===== src/rtl/muldiv_pkg.sv =====
// Shared definitions for the RV32M/RV64M multiply/divide execute unit.
package muldiv_pkg;

   // funct3 encodings of the M-extension operations
   localparam logic [2:0] MUL    = 3'b000;
   localparam logic [2:0] MULH   = 3'b001;
   localparam logic [2:0] MULHSU = 3'b010;
   localparam logic [2:0] MULHU  = 3'b011;
   localparam logic [2:0] DIV    = 3'b100;
   localparam logic [2:0] DIVU   = 3'b101;
   localparam logic [2:0] REM    = 3'b110;
   localparam logic [2:0] REMU   = 3'b111;

   typedef enum logic [1:0] {
      IDLE = 2'd0,
      CALC = 2'd1,
      FIX  = 2'd2,
      DONE = 2'd3
   } state_e;

   // Divide family is funct3[2] set
   function automatic logic is_div(input logic [2:0] op);
      return op[2];
   endfunction

   // src_a is interpreted as signed for MULH, MULHSU, DIV, REM
   function automatic logic is_signed_a(input logic [2:0] op);
      return (op == MULH) || (op == MULHSU) || (op == DIV) || (op == REM);
   endfunction

   // src_b is interpreted as signed for MULH, DIV, REM
   function automatic logic is_signed_b(input logic [2:0] op);
      return (op == MULH) || (op == DIV) || (op == REM);
   endfunction

endpackage


===== src/rtl/muldiv_iter_core.sv =====
// Radix-2 datapath: shift-add multiply and restoring shift-subtract divide on
// a 2*XLEN accumulator. Optional macro MULDIV_FAST_MUL_EN loads the full
// product in one cycle instead of iterating.
module muldiv_iter_core #(
   parameter int unsigned XLEN = 32
) (
   input  logic              clk,
   input  logic              rst,
   input  logic              load,
   input  logic              step,
   input  logic              is_div,
   input  logic [XLEN-1:0]   a_abs,
   input  logic [XLEN-1:0]   b_abs,
   output logic [2*XLEN-1:0] acc
);

   logic [2*XLEN-1:0] acc_q, acc_d;
   logic [XLEN-1:0]   b_q, b_d;
   logic [XLEN:0]     mul_sum;
   logic [XLEN:0]     rem_sh;
   logic [XLEN-1:0]   diff;
   logic              ge;

   // Next accumulator: load operands, or advance one multiply/divide step
   always_comb begin
      acc_d   = acc_q;
      b_d     = b_q;
      mul_sum = {1'b0, acc_q[2*XLEN-1:XLEN]} + {1'b0, (acc_q[0] ? b_q : '0)};
      rem_sh  = {acc_q[2*XLEN-1:XLEN], acc_q[XLEN-1]};
      ge      = rem_sh >= {1'b0, b_q};
      diff    = rem_sh[XLEN-1:0] - b_q;
      if (load) begin
         b_d = b_abs;
`ifdef MULDIV_FAST_MUL_EN
         acc_d = is_div ? {{XLEN{1'b0}}, a_abs}
                        : (2*XLEN)'(a_abs) * (2*XLEN)'(b_abs);
`else
         acc_d = {{XLEN{1'b0}}, a_abs};
`endif
      end else if (step) begin
         if (is_div) begin
            acc_d = ge ? {diff, acc_q[XLEN-2:0], 1'b1}
                       : {rem_sh[XLEN-1:0], acc_q[XLEN-2:0], 1'b0};
         end else begin
            acc_d = {mul_sum, acc_q[XLEN-1:1]};
         end
      end
   end

   // Accumulator and latched multiplicand/divisor
   always_ff @(posedge clk or negedge rst) begin
      if (!rst) begin
         acc_q <= '0;
         b_q   <= '0;
      end else begin
         acc_q <= acc_d;
         b_q   <= b_d;
      end
   end

   assign acc = acc_q;

endmodule


===== src/rtl/muldiv_unit.sv =====
// Iterative RV32M/RV64M multiply/divide unit for the EX stage.
// Optional macro MULDIV_FAST_MUL_EN: multiplies skip CALC (latency 2).
module muldiv_unit
   import muldiv_pkg::*;
#(
   parameter int unsigned XLEN  = 32,
   parameter int unsigned CNT_W = $clog2(XLEN) + 1
) (
   input  logic            clk,
   input  logic            rst,
   input  logic            start,
   input  logic            flush,
   input  logic [2:0]      op,
   input  logic [XLEN-1:0] src_a,
   input  logic [XLEN-1:0] src_b,
   output logic            busy,
   output logic            done,
   output logic [XLEN-1:0] result
);

   localparam logic [XLEN-1:0] MOST_NEG = {1'b1, {(XLEN-1){1'b0}}};

   state_e            state_q, state_d;
   logic [CNT_W-1:0]  cnt_q, cnt_d;
   logic [2:0]        op_q, op_d;
   logic              neg_q, neg_d;
   logic              sign_a_q, sign_a_d;
   logic              busy_q, busy_d;
   logic              done_q, done_d;
   logic [XLEN-1:0]   result_q, result_d;

   logic              sign_a, sign_b, div_zero, div_ovf;
   logic [XLEN-1:0]   a_abs, b_abs;
   logic              core_load, core_step;
   logic [2*XLEN-1:0] acc, prod;
   logic [XLEN-1:0]   quot, rem, fix_val;

   assign sign_a   = is_signed_a(op) & src_a[XLEN-1];
   assign sign_b   = is_signed_b(op) & src_b[XLEN-1];
   assign a_abs    = sign_a ? -src_a : src_a;
   assign b_abs    = sign_b ? -src_b : src_b;
   assign div_zero = is_div(op) & (src_b == '0);
   assign div_ovf  = is_div(op) & is_signed_b(op) & (src_a == MOST_NEG) & (src_b == '1);

   muldiv_iter_core #(.XLEN(XLEN)) u_core (
      .clk    (clk),
      .rst    (rst),
      .load   (core_load),
      .step   (core_step),
      .is_div (is_div(state_q == IDLE ? op : op_q)),
      .a_abs  (a_abs),
      .b_abs  (b_abs),
      .acc    (acc)
   );

   // Sign correction and result selection for the FIX state
   always_comb begin
      prod = neg_q ? -acc : acc;
      quot = neg_q ? -acc[XLEN-1:0] : acc[XLEN-1:0];
      rem  = sign_a_q ? -acc[2*XLEN-1:XLEN] : acc[2*XLEN-1:XLEN];
      case (op_q)
         MUL:                  fix_val = prod[XLEN-1:0];
         MULH, MULHSU, MULHU:  fix_val = prod[2*XLEN-1:XLEN];
         DIV, DIVU:            fix_val = quot;
         default:              fix_val = rem;
      endcase
   end

   // Next-state, sequencing and registered-output logic
   always_comb begin
      state_d   = state_q;
      cnt_d     = cnt_q;
      op_d      = op_q;
      neg_d     = neg_q;
      sign_a_d  = sign_a_q;
      result_d  = result_q;
      core_load = 1'b0;
      core_step = 1'b0;
      case (state_q)
         IDLE: begin
            if (start && !flush) begin
               op_d     = op;
               neg_d    = sign_a ^ sign_b;
               sign_a_d = sign_a;
               if (div_zero) begin
                  result_d = op[1] ? src_a : '1;
                  state_d  = DONE;
               end else if (div_ovf) begin
                  result_d = op[1] ? '0 : src_a;
                  state_d  = DONE;
               end else begin
                  core_load = 1'b1;
                  cnt_d     = CNT_W'(XLEN);
`ifdef MULDIV_FAST_MUL_EN
                  state_d   = is_div(op) ? CALC : FIX;
`else
                  state_d   = CALC;
`endif
               end
            end
         end
         CALC: begin
            core_step = 1'b1;
            cnt_d     = cnt_q - CNT_W'(1);
            if (cnt_q == CNT_W'(1)) state_d = FIX;
         end
         FIX: begin
            result_d = fix_val;
            state_d  = DONE;
         end
         default: state_d = IDLE;
      endcase
      if (flush) begin
         state_d  = IDLE;
         result_d = result_q;
      end
      busy_d = (state_d != IDLE);
      done_d = (state_d == DONE);
   end

   // State and output registers
   always_ff @(posedge clk or negedge rst) begin
      if (!rst) begin
         state_q  <= IDLE;
         cnt_q    <= '0;
         op_q     <= '0;
         neg_q    <= 1'b0;
         sign_a_q <= 1'b0;
         busy_q   <= 1'b0;
         done_q   <= 1'b0;
         result_q <= '0;
      end else begin
         state_q  <= state_d;
         cnt_q    <= cnt_d;
         op_q     <= op_d;
         neg_q    <= neg_d;
         sign_a_q <= sign_a_d;
         busy_q   <= busy_d;
         done_q   <= done_d;
         result_q <= result_d;
      end
   end

   assign busy   = busy_q;
   assign done   = done_q;
   assign result = result_q;

endmodule


===== config.mk =====
export PLATFORM = ihp-sg13g2
export DESIGN_NAME = muldiv_unit
export DESIGN_NICKNAME = d
export VERILOG_FILES = /design/src/rtl/muldiv_pkg.sv /design/src/rtl/muldiv_iter_core.sv /design/src/rtl/muldiv_unit.sv
export SDC_FILE = /design/constraint.sdc
export NUM_CORES = 1
export LEC_CHECK = 0
export ABC_CLOCK_PERIOD_IN_PS = 6100
export BUFFER_PORTS_ARGS = -buffer_cell sg13g2_buf_2
export CAP_MARGIN = 20
export CORE_MARGIN = 20
export CORE_UTILIZATION = 69
export DETAILED_ROUTE_END_ITERATION = 7
export PLACE_DENSITY = 0.89
export RECOVER_POWER = 50
export SYNTH_ARGS = -nofsm -noshare
export SYNTH_HDL_FRONTEND = slang
export SYNTH_SLANG_ARGS = --single-unit

===== constraint.sdc =====
create_clock -name clk -period 6.1 [get_ports clk]
set_input_delay 1.83 -clock clk [delete_from_list [all_inputs] [get_ports clk]]
set_output_delay 1.83 -clock clk [all_outputs]
set_load 0.05 [all_outputs]

# Word level (Yosys, flattened, before mapping)
# Index checks and enable logic that the tools add are counted.
# W data, S select, Z words.
[totals] reg_bits=143
[classes] bitwise=8 eq_ne=19 reduce_logical=19 muxes=33 n_addsub=8 order_cmp=1
[op_table] cell="$mux W32" count=10
[op_table] cell="$mux W64" count=5
[op_table] cell="$neg A32 Y32" count=4
[op_table] cell="$pmux W32 S3" count=1
[op_table] cell="$eq A32 B32 Y1 const B" count=2
[op_table] cell="$neg A64 Y64" count=1
[op_table] cell="$pmux W32 S2" count=1
[op_table] cell="$add A32 B32 Y33" count=1
[op_table] cell="$ge A33 B32 Y1" count=1
[op_table] cell="$logic_not A32 Y1" count=1
[op_table] cell="$sub A32 B32 Y32" count=1
[op_table] cell="$mux W6" count=3
[op_table] cell="$eq A3 B3 Y1 const B" count=4
[op_table] cell="$pmux W6 S2" count=1
[op_table] cell="$mux W2" count=5
[op_table] cell="$eq A3 B2 Y1 const B" count=3
[op_table] cell="$reduce_and A4 Y1" count=2
[op_table] cell="$reduce_bool A2 Y1" count=4
[op_table] cell="$and A1 B1 Y1" count=6
[op_table] cell="$eq A3 B1 Y1 const B" count=2
[op_table] cell="$eq A6 B1 Y1 const B" count=1
[op_table] cell="$pmux W2 S3" count=1
[op_table] cell="$sub A6 B1 Y6 const B" count=1
[op_table] cell="$logic_or A1 B1 Y1" count=5
[op_table] cell="16 further kinds" count=22

# Longest topological paths before layout
# Gate-level depths: netlist (run 1).
[logic_depth] ltp_word=12 depth_mapped=20 depth_no_buf=13

# Cells and area by module
# From an unflattened synthesis (run 1), not the netlist that was laid out.
[hier_totals] hier_cells=2347 area_unflattened_um2=29115.3
[modules_own_cells] mod="muldiv_iter_core" cells_each=1308 area_each_um2=16534.7 n_inst=1
[modules_own_cells] mod="muldiv_unit" cells_each=1039 area_each_um2=12580.7 n_inst=1

# Least setup slack after synthesis (run 1)
# No wires, ideal clock.
[synth_timing] kind="input-to-reg" from="input port src_a[1]" to="register result_q[10] (netlist: result[10])" arrival_time_ns=3.915 path_stages=19 setup_slack_ns=2.062 setup_time_ns=0.123 required_ns=5.977 path_cell_list="buf_8 -> nor4_2 -> and4_1 -> buf_2 -> and4_1 -> buf_8 -> and4_1 -> buf_2 -> nand4_1 -> buf_4 -> nor4_2 -> and3_1 -> a22oi_1 -> nor2_1 -> o21ai_1 -> buf_4 -> inv_8 -> buf_8 -> mux2_1"
[synth_between] elab_chain_len=5
[synth_rtl] item="start, declared" line="muldiv_unit.sv:14" rtl="input logic [XLEN-1:0] src_a,"
[synth_rtl] item="$eq A32 B32 Y1" line="muldiv_unit.sv:43" rtl="assign div_ovf = is_div(op) & is_signed_b(op) & (src_a == MOST_NEG) & (src_b == '1);"
[synth_rtl] item="$and A1 B1 Y1 (2 in a row)" line="muldiv_unit.sv:43"
[synth_rtl] item="$ne A3 B3 Y1 (no line)"
[synth_rtl] item="$reduce_and A4 Y1 (no line)"
[synth_rtl] item="end signal, assigned" line="muldiv_unit.sv:140" rtl="result_q <= result_d;"
[synth_rtl] item="end, declared" line="muldiv_unit.sv:30" rtl="logic [XLEN-1:0] result_q, result_d;"
# No other way between the ends.
# A chain may end at the register's enable or synchronous reset.

# Worst setup path in the final report (run 1)
[layout_timing] from="input port src_a[0]" to="register result_q[24] (netlist: result[24])"
# Same word-level chain as after synthesis.

==> results of run 1 <==
## layout make-up
cell class | count | area (sq um) | share of cell area, %
multi-input combinational | 1804 | 18500 | 61.3
sequential | 143 | 7010 | 23.3
timing repair buffer | 349 | 2650 | 8.81
clock buffer | 49 | 1500 | 4.99
inverter | 74 | 417 | 1.39
clock inverter | 15 | 81.6 | 0.271
## stage by stage
stage / utilization (%) / cell area (sq um) / std cells / hold WS (ns)
final: 73.5 / 30100 / 2434 / 0.279
after global routing: 73.5 / 30100 / 2434 / 0.305
after CTS: 73.7 / 30200 / 2434 / 0.282
after detailed placement: 69.8 / 28600 / 2370 / 0.275
after global placement: 69.8 / 28600 / 2370 / 0.271
after floorplan: - / 29000 / 2372 / 0.279
## power breakdown
group | switching, uW | internal [uW] | total [uW]
Clock | 377 | 785 | 1160
Sequential | 247 | 1620 | 1870
Combinational | 1540 | 904 | 2450
## cell families (layout without fill, tap and decap cells)
logic type	after synthesis	count (layout)	synth area share, %
simple gates	896	896	27.2
compound gates	670	670	24.0
buf+inv	425	487	12.3
xor+xnor	206	206	10.3
flops	143	143	24.1
mux	32	32	2.00
## tightest hold or removal path: stages, from the launching register on
cell	delay, ns
dfrbpq_1	0.17
nand2_1	0.03
o21ai_1	0.04
## registers in the layout, indices dropped and copies added (netlist names)
signal and cells:
sign_a_q 1, busy 1, state_q 2, cnt_q 6, neg_q 1, u_core.acc 64, done 1, op_q 3
u_core.b_q 32, result 32
## worst paths after layout
check                                            from                          to
min in group asynchronous                         rst        cnt_q[1]$_DFFE_PN0P_
max in group asynchronous                         rst  u_core.acc[62]$_DFFE_PN0P_
min reg2reg                     result[6]$_DFFE_PN0P_       result[6]$_DFFE_PN0P_
max                                          src_a[0]      result[24]$_DFFE_PN0P_
max reg2reg                u_core.acc[44]$_DFFE_PN0P_  u_core.acc[34]$_DFFE_PN0P_
min                             result[6]$_DFFE_PN0P_       result[6]$_DFFE_PN0P_
## cells in the final DEF (no fill, tap or decap), types with 34 or more instances in the layout
| master | Yosys | routed |
|---|---|---|
| a21o_1 | 46 | 46 |
| a21oi_1 | 158 | 158 |
| a221oi_1 | 114 | 114 |
| a22oi_1 | 55 | 55 |
| and2_1 | 37 | 37 |
| buf_1 | 263 | 283 |
| buf_2 | 42 | 66 |
| dfrbpq_1 | 143 | 143 |
| inv_1 | 72 | 87 |
| nand2_1 | 234 | 234 |
| nand2b_1 | 78 | 78 |
| nand3_1 | 74 | 74 |
| nand4_1 | 34 | 34 |
| nor2_1 | 189 | 189 |
| nor2b_1 | 36 | 36 |
| nor3_1 | 64 | 64 |
| o21ai_1 | 295 | 295 |
| or2_1 | 35 | 35 |
| xnor2_1 | 165 | 165 |
| xor2_1 | 41 | 41 |
## synthesized netlist by cell type (27+ instances only)
master	count
o21ai_1	295
buf_1	263
nand2_1	234
nor2_1	189
xnor2_1	165
a21oi_1	158
dfrbpq_1	143
a221oi_1	114
nand2b_1	78
nand3_1	74
inv_1	72
nor3_1	64
a22oi_1	55
a21o_1	46
buf_2	42
xor2_1	41
and2_1	37
nor2b_1	36
or2_1	35
nand4_1	34
mux2_1	32
nor4_1	30
buf_4	27
## metal layers
layer	global-route usage (%)	wire length, um	up-vias
Metal5	0	113	-
Metal4	1.49	8850	24
Metal3	24.5	32700	1471
Metal2	38.6	32000	8292
Metal1	-	-	8365
==> impl_metrics.json, run 1 <==
{
  "die_w_um": 245,
  "io_pins": 105,
  "start_kind": "primary input",
  "initial_core_util_pct": 70.9,
  "peakVddDrop_mv": 4.60,
  "vias": 18200,
  "crit_chain": "buf_2 > nor4_2 > and4_1 > and4_1 > and4_1 > nand4_1 > nor4_2 > and3_1 > a22oi_1 > nor2_1 > o21ai_1 > buf_1 > buf_1 > buf_1 > buf_1 > nand2_1 > o21ai_1",
  "slew_viol_final": 0,
  "grt_pass1_vias": 16600,
  "path_buf_inv": 5,
  "rsz0062_at_grt": "no",
  "cp_top_family": "simple AND/OR/NAND/NOR gates",
  "period_share_pct": 77.5,
  "grt_first_pass_wirelength_um": 113000,
  "yosysTopAreaCell": "dfrbpq_1",
  "fin_crit_ns": 4.73,
  "via_per_inst": 7.46,
  "antennaDiodeCount": 0,
  "routed_wl_um": 73700,
  "grt_max_degree": 17,
  "powerDensity_nw_per_um2": 182,
  "cp_common_cell": "buf_1",
  "core_sq_um": 41000,
  "finClkSkew_ns": 0.0157,
  "syn-instance-count": 2372,
  "drt_iter0_drc": 1987,
  "slowest_stage": "nor4_2",
  "rr_worst_depth": 15,
  "hp-class": "reg2reg",
  "clk_pin_slew_ns": 0.03,
  "fin_ws_ns": 1.37,
  "cts_setup_buffers": 0,
  "htree_levels": 5,
  "cap_viol_max_count": 0,
  "critPathCaptureType": "flip-flop",
  "gr-total-overflow": 0,
  "crit_fanout": 8,
  "route.detailed.drc": 0,
  "syn_nets": 2443,
  "hold_viol": 0,
  "synth-seq-cells": 143,
  "place_congestion": 0.574,
  "min_path_cells": 2,
  "critPathKind": "in2reg",
  "violations": "fanout limit",
  "firstDrtPassIters": 5,
  "arrival_ns": 4.98,
  "drv_fanout": 1,
  "rows": 53,
  "cts_buffers": 49,
  "antenna_found_initial": 0,
  "worstPathRequired_ns": 6.35,
  "status": "finished with violations",
  "syn_to_final_growth_pct": 3.74,
  "ys_warn_count": 1,
  "tritoncts": "done",
  "wl_per_cell_um": 30.3,
  "path_depth": 17,
  "ctsResizeCount": 0,
  "clock-sinks": 143,
  "ant_nets": 0,
  "fin_nets": 2492,
  "fillers": 1897,
  "grt_use_total_pct": 15.7,
  "fmaxAchievable_ghz": 0.211,
  "cp_slowest_stage_delay_ns": 0.28,
  "cts_max_path_buffers": 3,
  "clkLatencyLatePin_ns": 0.38,
  "fin_total_pwr_uw": 5480,
  "synth.avg_cell_area_sq_um": 12.2,
  "synth.area.top_cells": "dfrbpq_1 (24%), o21ai_1 (9.2%), xnor2_1 (8.3%)",
  "cts-root-buf": "buf_8",
  "portBuffers": 104,
  "dieArea_sq_um": 60100,
  "synth_cell_types": 37,
  "place_hpwl_um": 58500,
  "yosysSeqAreaShare_pct": 24.1,
  "final_layout_size_suffix_gt1_share_pct": 5.55,
  "setup_viol": 0,
  "slew_headroom_pct": 77.7,
  "rrSetupSlack_ns": 2.77,
  "p_leak_uw": 0.862,
  "cts_hold_buf": 0,
  "synth.top_cell.area_share_pct": 24.1,
  "synthFlopType": "dfrbpq_1",
  "fin_setup_tns_ns": 0,
  "netlist_area_sq_um": 29000,
  "n_tap_cell": 0,
  "die_h_um": 245,
  "worst_pin_slew_ns": 0.559,
  "dpl_worst_slack_ns": 1.19
}
Note: power is estimated with default switching activity, not from simulation.
==> inputs of run 2 (changes only) <==
- ABC_AREA: not set -> 1
- ABC_CLOCK_PERIOD_IN_PS: 6100 -> 4700
- CORE_UTILIZATION: 69 -> 63
- PLACE_DENSITY: 0.89 -> 0.83
- clock period: 6.1 -> 4.7 ns (I/O delays scaled with it)
==> run 2 against run 1 <==
  * The run still ends with fanout limit unresolved
  * Via count is 9.9% lower
  * Clock skew decreased by 0.0081 ns
  * Cell count is 2.7% higher
  * Sequential power grew 44%
  * First-iteration DRC count shrank 38%
  * Critical path type unchanged
  * Largest cell class unchanged
==> impl_metrics.json, run 2 <==
{
  "place_hpwl_um": 50000,
  "cap_viol_max_count": 0,
  "synth.most_common_cell": "nand2_1",
  "wl_per_cell_um": 25.7,
  "rows": 52,
  "min-delay-start": "result[5]$_DFFE_PN0P_",
  "worst_pin_slew_ns": 0.586,
  "place_congestion": 0.529,
  "firstDrtPassIters": 4,
  "power.internal_uw": 4610,
  "fin_setup_tns_ns": 0,
  "synth_cell_types": 35,
  "synth.top_cell.area_share_pct": 27.6,
  "metal2_length_um": 30900,
  "die_h_um": 241,
  "gr-total-overflow": 0,
  "slew_viol_final": 0,
  "syn_nets": 2300,
  "largest_reg_flops": 64,
  "tritoncts": "done",
  "rr_startpoint": "u_core.acc[1]$_DFFE_PN0P_",
  "cts_max_path_buffers": 3,
  "min_path_cells": 2,
  "period_share_pct": 96.4,
  "yosysTopAreaCell": "dfrbpq_1",
  "antenna_found_initial": 0,
  "synthFlopType": "dfrbpq_1",
  "status": "finished with violations",
  "powerDensity_nw_per_um2": 270,
  "hp-class": "reg2reg",
  "final_layout_size_suffix_gt1_share_pct": 12.1,
  "vias": 16400,
  "seqPwrFrac_pct": 34.2,
  "metal3_length_um": 26700,
  "crit_fanout": 2,
  "rr_worst_depth": 41,
  "drv_fanout": 1,
  "grt_pass1_vias": 14800,
  "clk_pin_slew_ns": 0.03,
  "die_w_um": 241,
  "clkLatencyLatePin_ns": 0.37,
  "p_leak_uw": 0.823,
  "slowest_stage": "nand3_1",
  "rsz0062_at_grt": "yes",
  "cts-root-buf": "buf_8",
  "peakVddDrop_mv": 5.97,
  "swShare_pct": 41.4,
  "via_per_inst": 6.55,
  "fmaxAchievable_ghz": 0.221,
  "yosysSeqAreaShare_pct": 27.6,
  "dpl_worst_slack_ns": -0.333,
  "critPathKind": "in2reg",
  "n_tap_cell": 0,
  "route.detailed.drc": 0,
  "core_sq_um": 39300,
  "slew_headroom_pct": 76.6,
  "wl_metal4_um": 6380,
  "ys_warn_count": 1,
  "worstSetupStartpoint": "src_b[2]",
  "syn-instance-count": 2229,
  "dieArea_sq_um": 57900,
  "fin_total_pwr_uw": 7860,
  "clock-sinks": 143,
  "rrSetupSlack_ns": 0.49,
  "synth_commonest_cells": "nand2_1 (340), a21oi_1 (258), o21ai_1 (246), nor2_1 (217), inv_1 (214)",
  "syn_to_final_growth_pct": 14.8,
  "final_cell_mix": "nand2_1 (339), a21oi_1 (253), buf_1 (247)",
  "grt_max_degree": 17,
  "routed_wl_um": 64200,
  "p_sw_uw": 3250,
  "power_frac_comb_pct": 46.7,
  "layout_commonest_cell": "nand2_1",
  "io_pins": 105,
  "cp_common_cell": "buf_1",
  "fin_crit_ns": 4.53,
  "finClkSkew_ns": 0.00753,
  "violations": "fanout limit",
  "grt_use_total_pct": 14.0,
  "worstPathRequired_ns": 4.94,
  "critPathCaptureType": "flip-flop",
  "drt_iter0_drc": 1230,
  "start_kind": "primary input",
  "synth.avg_cell_area_sq_um": 11.4,
  "arrival_ns": 4.77,
  "fin_ws_ns": 0.168,
  "initial_core_util_pct": 64.5,
  "p_clk_share_pct": 19.1,
  "synth-seq-cells": 143,
  "setup_viol": 0,
  "ant_nets": 0,
  "hold_viol": 0,
  "htree_levels": 5,
  "synth.area.top_cells": "dfrbpq_1 (28%), nand2_1 (9.7%), a21oi_1 (9.2%)",
  "portBuffers": 104,
  "cp_slowest_stage_delay_ns": 0.14,
  "antennaDiodeCount": 0,
  "fin_nets": 2558,
  "grt_first_pass_wirelength_um": 98000,
  "netlist_area_sq_um": 25400,
  "cts_hold_buf": 0,
  "cts_buffers": 49
}
run 2: kinds of logic (layout without fill, tap and decap cells):
logic type             count (synthesis)  after routing  share of synthesized area [%]
multiplexers                           6              6                          0.429
flip-flops                           143            143                           27.6
AND/OR/NAND/NOR                      950            950                           31.2
XOR/XNOR                             111            111                           6.35
buffers and inverters                429            700                           12.0
AO/OA/AOI/OAI                        590            590                           22.5
run 2: power groups by stage:
stage / Clock [uW] / Combinational (uW) / Sequential, uW
after floorplan: 0 / 2650 / 2630
after global placement: 0 / 3400 / 2680
after detailed placement: 0 / 3510 / 2690
after CTS: 1500 / 3550 / 2680
after global routing: 1560 / 4020 / 2740
final: 1500 / 3670 / 2690
run 2: stage by stage:
step / cell area [sq um] / hold slack [ns] / utilization (%) / cells
6_report: 29100 / 0.298 / 74.0 / 2500
4_1_cts: 28400 / 0.299 / 72.1 / 2458
5_1_grt: 29100 / 0.310 / 74.0 / 2500
2_1_floorplan: 25400 / 0.278 / - / 2229
3_3_place_gp: 26800 / 0.289 / 68.1 / 2394
3_5_place_dp: 26800 / 0.291 / 68.1 / 2394
run 2: area by class of cell:
cell class,count,area (sq um)
Timing Repair Buffer,405,3730
Clock inverter,15,81.6
Inverter,231,1380
Fill cell,1897,10200
Multi-Input combinational cell,1657,15400
Sequential cell,143,7010
Clock buffer,49,1500
run 2: final timing paths:
path,endpoint
max,u_core.b_q[20]$_DFFE_PN0P_
min,result[5]$_DFFE_PN0P_
max reg2reg,result[21]$_DFFE_PN0P_
min reg2reg,result[5]$_DFFE_PN0P_
max in group asynchronous,result[6]$_DFFE_PN0P_
min in group asynchronous,op_q[1]$_DFFE_PN0P_
run 2: per-layer routing:
metal / GRT usage (%) / share of wire (%)
Metal5: 0 / 0.29
Metal2: 35.7 / 48
Metal3: 21.0 / 42
Metal4: 0.953 / 9.9
run 2: what timing repair did:
| item | 4_1_cts | 5_1_grt |
|---|---|---|
| setup buffers | 0 | 44 |
| resized for setup | 0 | 69 |
| setup endpoints to repair | 0 | 137 |
run 2: critical path: cells and delay by family:
kind	cells	cell delay (ns)
AO/OA/AOI/OAI	1	0.09
XOR/XNOR	1	0.10
buffers and inverters	29	1.77
AND/OR/NAND/NOR	16	1.39
==> inputs of run 3 (changes only) <==
- REMOVE_ABC_BUFFERS: not set -> 1
==> run 3 against run 2 <==
  * The flow finishes with violations (fanout limit, setup timing)
  * Sequential power about the same
  * Count of clock-buffer cells in the layout unchanged
  * Power up 2.1%
  * Flip-flop and latch count unchanged
  * Utilization up 2.2 points
  * Critical endpoint is now result[4]$_DFFE_PN0P_
  * First-iteration DRC count up 3.7%
  * Register-to-register slack worse by 0.17 ns
  * Cell count down 0.64%
  * Combinational power up 4%
  * Routed wire length up 3.0%
  * Non-clock buffer count down 16
  * Sequential share of layout area down 0.69 points
==> impl_metrics.json, run 3 (same netlist as run 2, synthesis figures left out) <==
{
  "io_pins": 105,
  "cp_common_cell": "nor2_2",
  "clkLatencyLatePin_ns": 0.37,
  "n_tap_cell": 0,
  "hp-class": "reg2reg",
  "grt_max_degree": 17,
  "swShare_pct": 41.5,
  "cp_slowest_stage_delay_ns": 0.16,
  "final_layout_size_suffix_gt1_share_pct": 14.9,
  "largest_reg_flops": 64,
  "syn_to_final_growth_pct": 18.2,
  "fin_nets": 2542,
  "seqPwrFrac_pct": 33.8,
  "die_h_um": 241,
  "drv_fanout": 1,
  "status": "finished with violations",
  "rsz0062_at_grt": "yes",
  "dieArea_sq_um": 57900,
  "hold_viol": 0,
  "cts_buffers": 49,
  "p_clk_share_pct": 18.8,
  "violations": "fanout limit, setup timing",
  "peakVddDrop_mv": 7.60,
  "final_util_pct": 76.2,
  "slew_headroom_pct": 78.7,
  "wl_per_cell_um": 26.6,
  "worstPathRequired_ns": 4.94,
  "die_w_um": 241,
  "clock-sinks": 143,
  "setup_viol": 6,
  "via_per_inst": 6.71,
  "vias": 16700,
  "period_share_pct": 101,
  "core_sq_um": 39300,
  "fin_ws_ns": -0.0333,
  "place_congestion": 0.533,
  "drt_iter0_drc": 1276,
  "htree_levels": 5,
  "p_leak_uw": 0.808,
  "place_hpwl_um": 49900,
  "slowest_stage": "o21ai_1",
  "clk_pin_slew_ns": 0.03,
  "p_sw_uw": 3330,
  "cts_max_path_buffers": 3,
  "layout_commonest_cell": "nand2_1",
  "grt_use_total_pct": 14.1,
  "antenna_found_initial": 0,
  "portBuffers": 104,
  "rows": 52,
  "fin_crit_ns": 4.73,
  "rrSetupSlack_ns": 0.32,
  "fin_total_pwr_uw": 8020,
  "powerDensity_nw_per_um2": 268,
  "power.internal_uw": 4690,
  "worst_pin_slew_ns": 0.535,
  "critPathKind": "in2reg",
  "firstDrtPassIters": 4,
  "route.detailed.drc": 0,
  "gr-total-overflow": 0,
  "finClkSkew_ns": 0.00841,
  "antennaDiodeCount": 0,
  "critPathCaptureType": "flip-flop",
  "path_buf_inv": 13,
  "ant_nets": 0,
  "arrival_ns": 4.97,
  "grt_first_pass_wirelength_um": 98200,
  "cts-root-buf": "buf_8",
  "cap_viol_max_count": 0,
  "tritoncts": "done",
  "final_cell_mix": "nand2_1 (293), a21oi_1 (250), o21ai_1 (246)",
  "power_frac_comb_pct": 47.4,
  "routed_wl_um": 66100,
  "initial_core_util_pct": 64.5,
  "crit_fanout": 5,
  "slew_viol_final": 0,
  "grt_pass1_vias": 15100,
  "start_kind": "primary input",
  "fmaxAchievable_ghz": 0.211,
  "cp_top_family": "simple AND/OR/NAND/NOR gates"
}
-- run 3: final timing paths --
check	from	to	cells after the start
min reg2reg	result[15]$_DFFE_PN0P_	result[15]$_DFFE_PN0P_	2
max reg2reg	u_core.acc[1]$_DFFE_PN0P_	result[30]$_DFFE_PN0P_	40
max	src_b[0]	result[4]$_DFFE_PN0P_	43
min in group asynchronous	rst	u_core.acc[52]$_DFFE_PN0P_	1
min	result[15]$_DFFE_PN0P_	result[15]$_DFFE_PN0P_	2
max in group asynchronous	rst	u_core.b_q[20]$_DFFE_PN0P_	5
-- run 3: layer usage --
metal	vias up	share of wire [%]	wire, um	global-route usage [%]
Metal1	7996	-	-	-
Metal2	7499	47	31100	35.5
Metal3	1171	41	27200	21.2
Metal4	11	12	7720	1.31
Metal5	-	0.073	48	0
-- run 3: tightest hold or removal path, stage by stage, from the launching register on --
cell and delay (ns):
dfrbpq_1 0.17, inv_1 0.04, o21ai_1 0.05
-- run 3: power by group through the flow --
| stage | clock (uW) | combinational [uW] | sequential (uW) |
|---|---|---|---|
| global placement | 0 | 3380 | 2680 |
| floorplan | 0 | 2280 | 2820 |
| finish | 1510 | 3800 | 2710 |
| global route | 1570 | 4150 | 2750 |
| detailed placement | 0 | 3500 | 2690 |
| CTS | 1500 | 3530 | 2680 |
-- run 3: stage by stage --
stage	std cells	worst slack [ns]	area (sq um)	setup TNS, ns	hold slack (ns)
after global placement	2379	-0.292	26700	-30.76	0.291
final	2484	-0.0333	30000	-0.117	0.296
after global routing	2484	-0.322	30000	-26.39	0.316
after CTS	2443	0.00809	28200	0	0.300
after floorplan	2031	-1.75	23700	-128.37	0.278
after detailed placement	2379	-0.370	26700	-37.80	0.291
-- run 3: repair_timing --
| item | CTS | global route |
|---|---|---|
| resized for setup | 0 | 191 |
| setup endpoints to repair | 0 | 137 |
| setup buffers | 0 | 54 |
| hold buffers | 0 | 0 |
-- run 3: area by class of cell --
class | count | area [sq um]
Clock buffer | 49 | 1500
Clock inverter | 15 | 81.6
Fill cell | 1780 | 9360
Inverter | 231 | 1370
Multi-Input combinational cell | 1657 | 15600
Sequential cell | 143 | 7010
Timing Repair Buffer | 389 | 4390
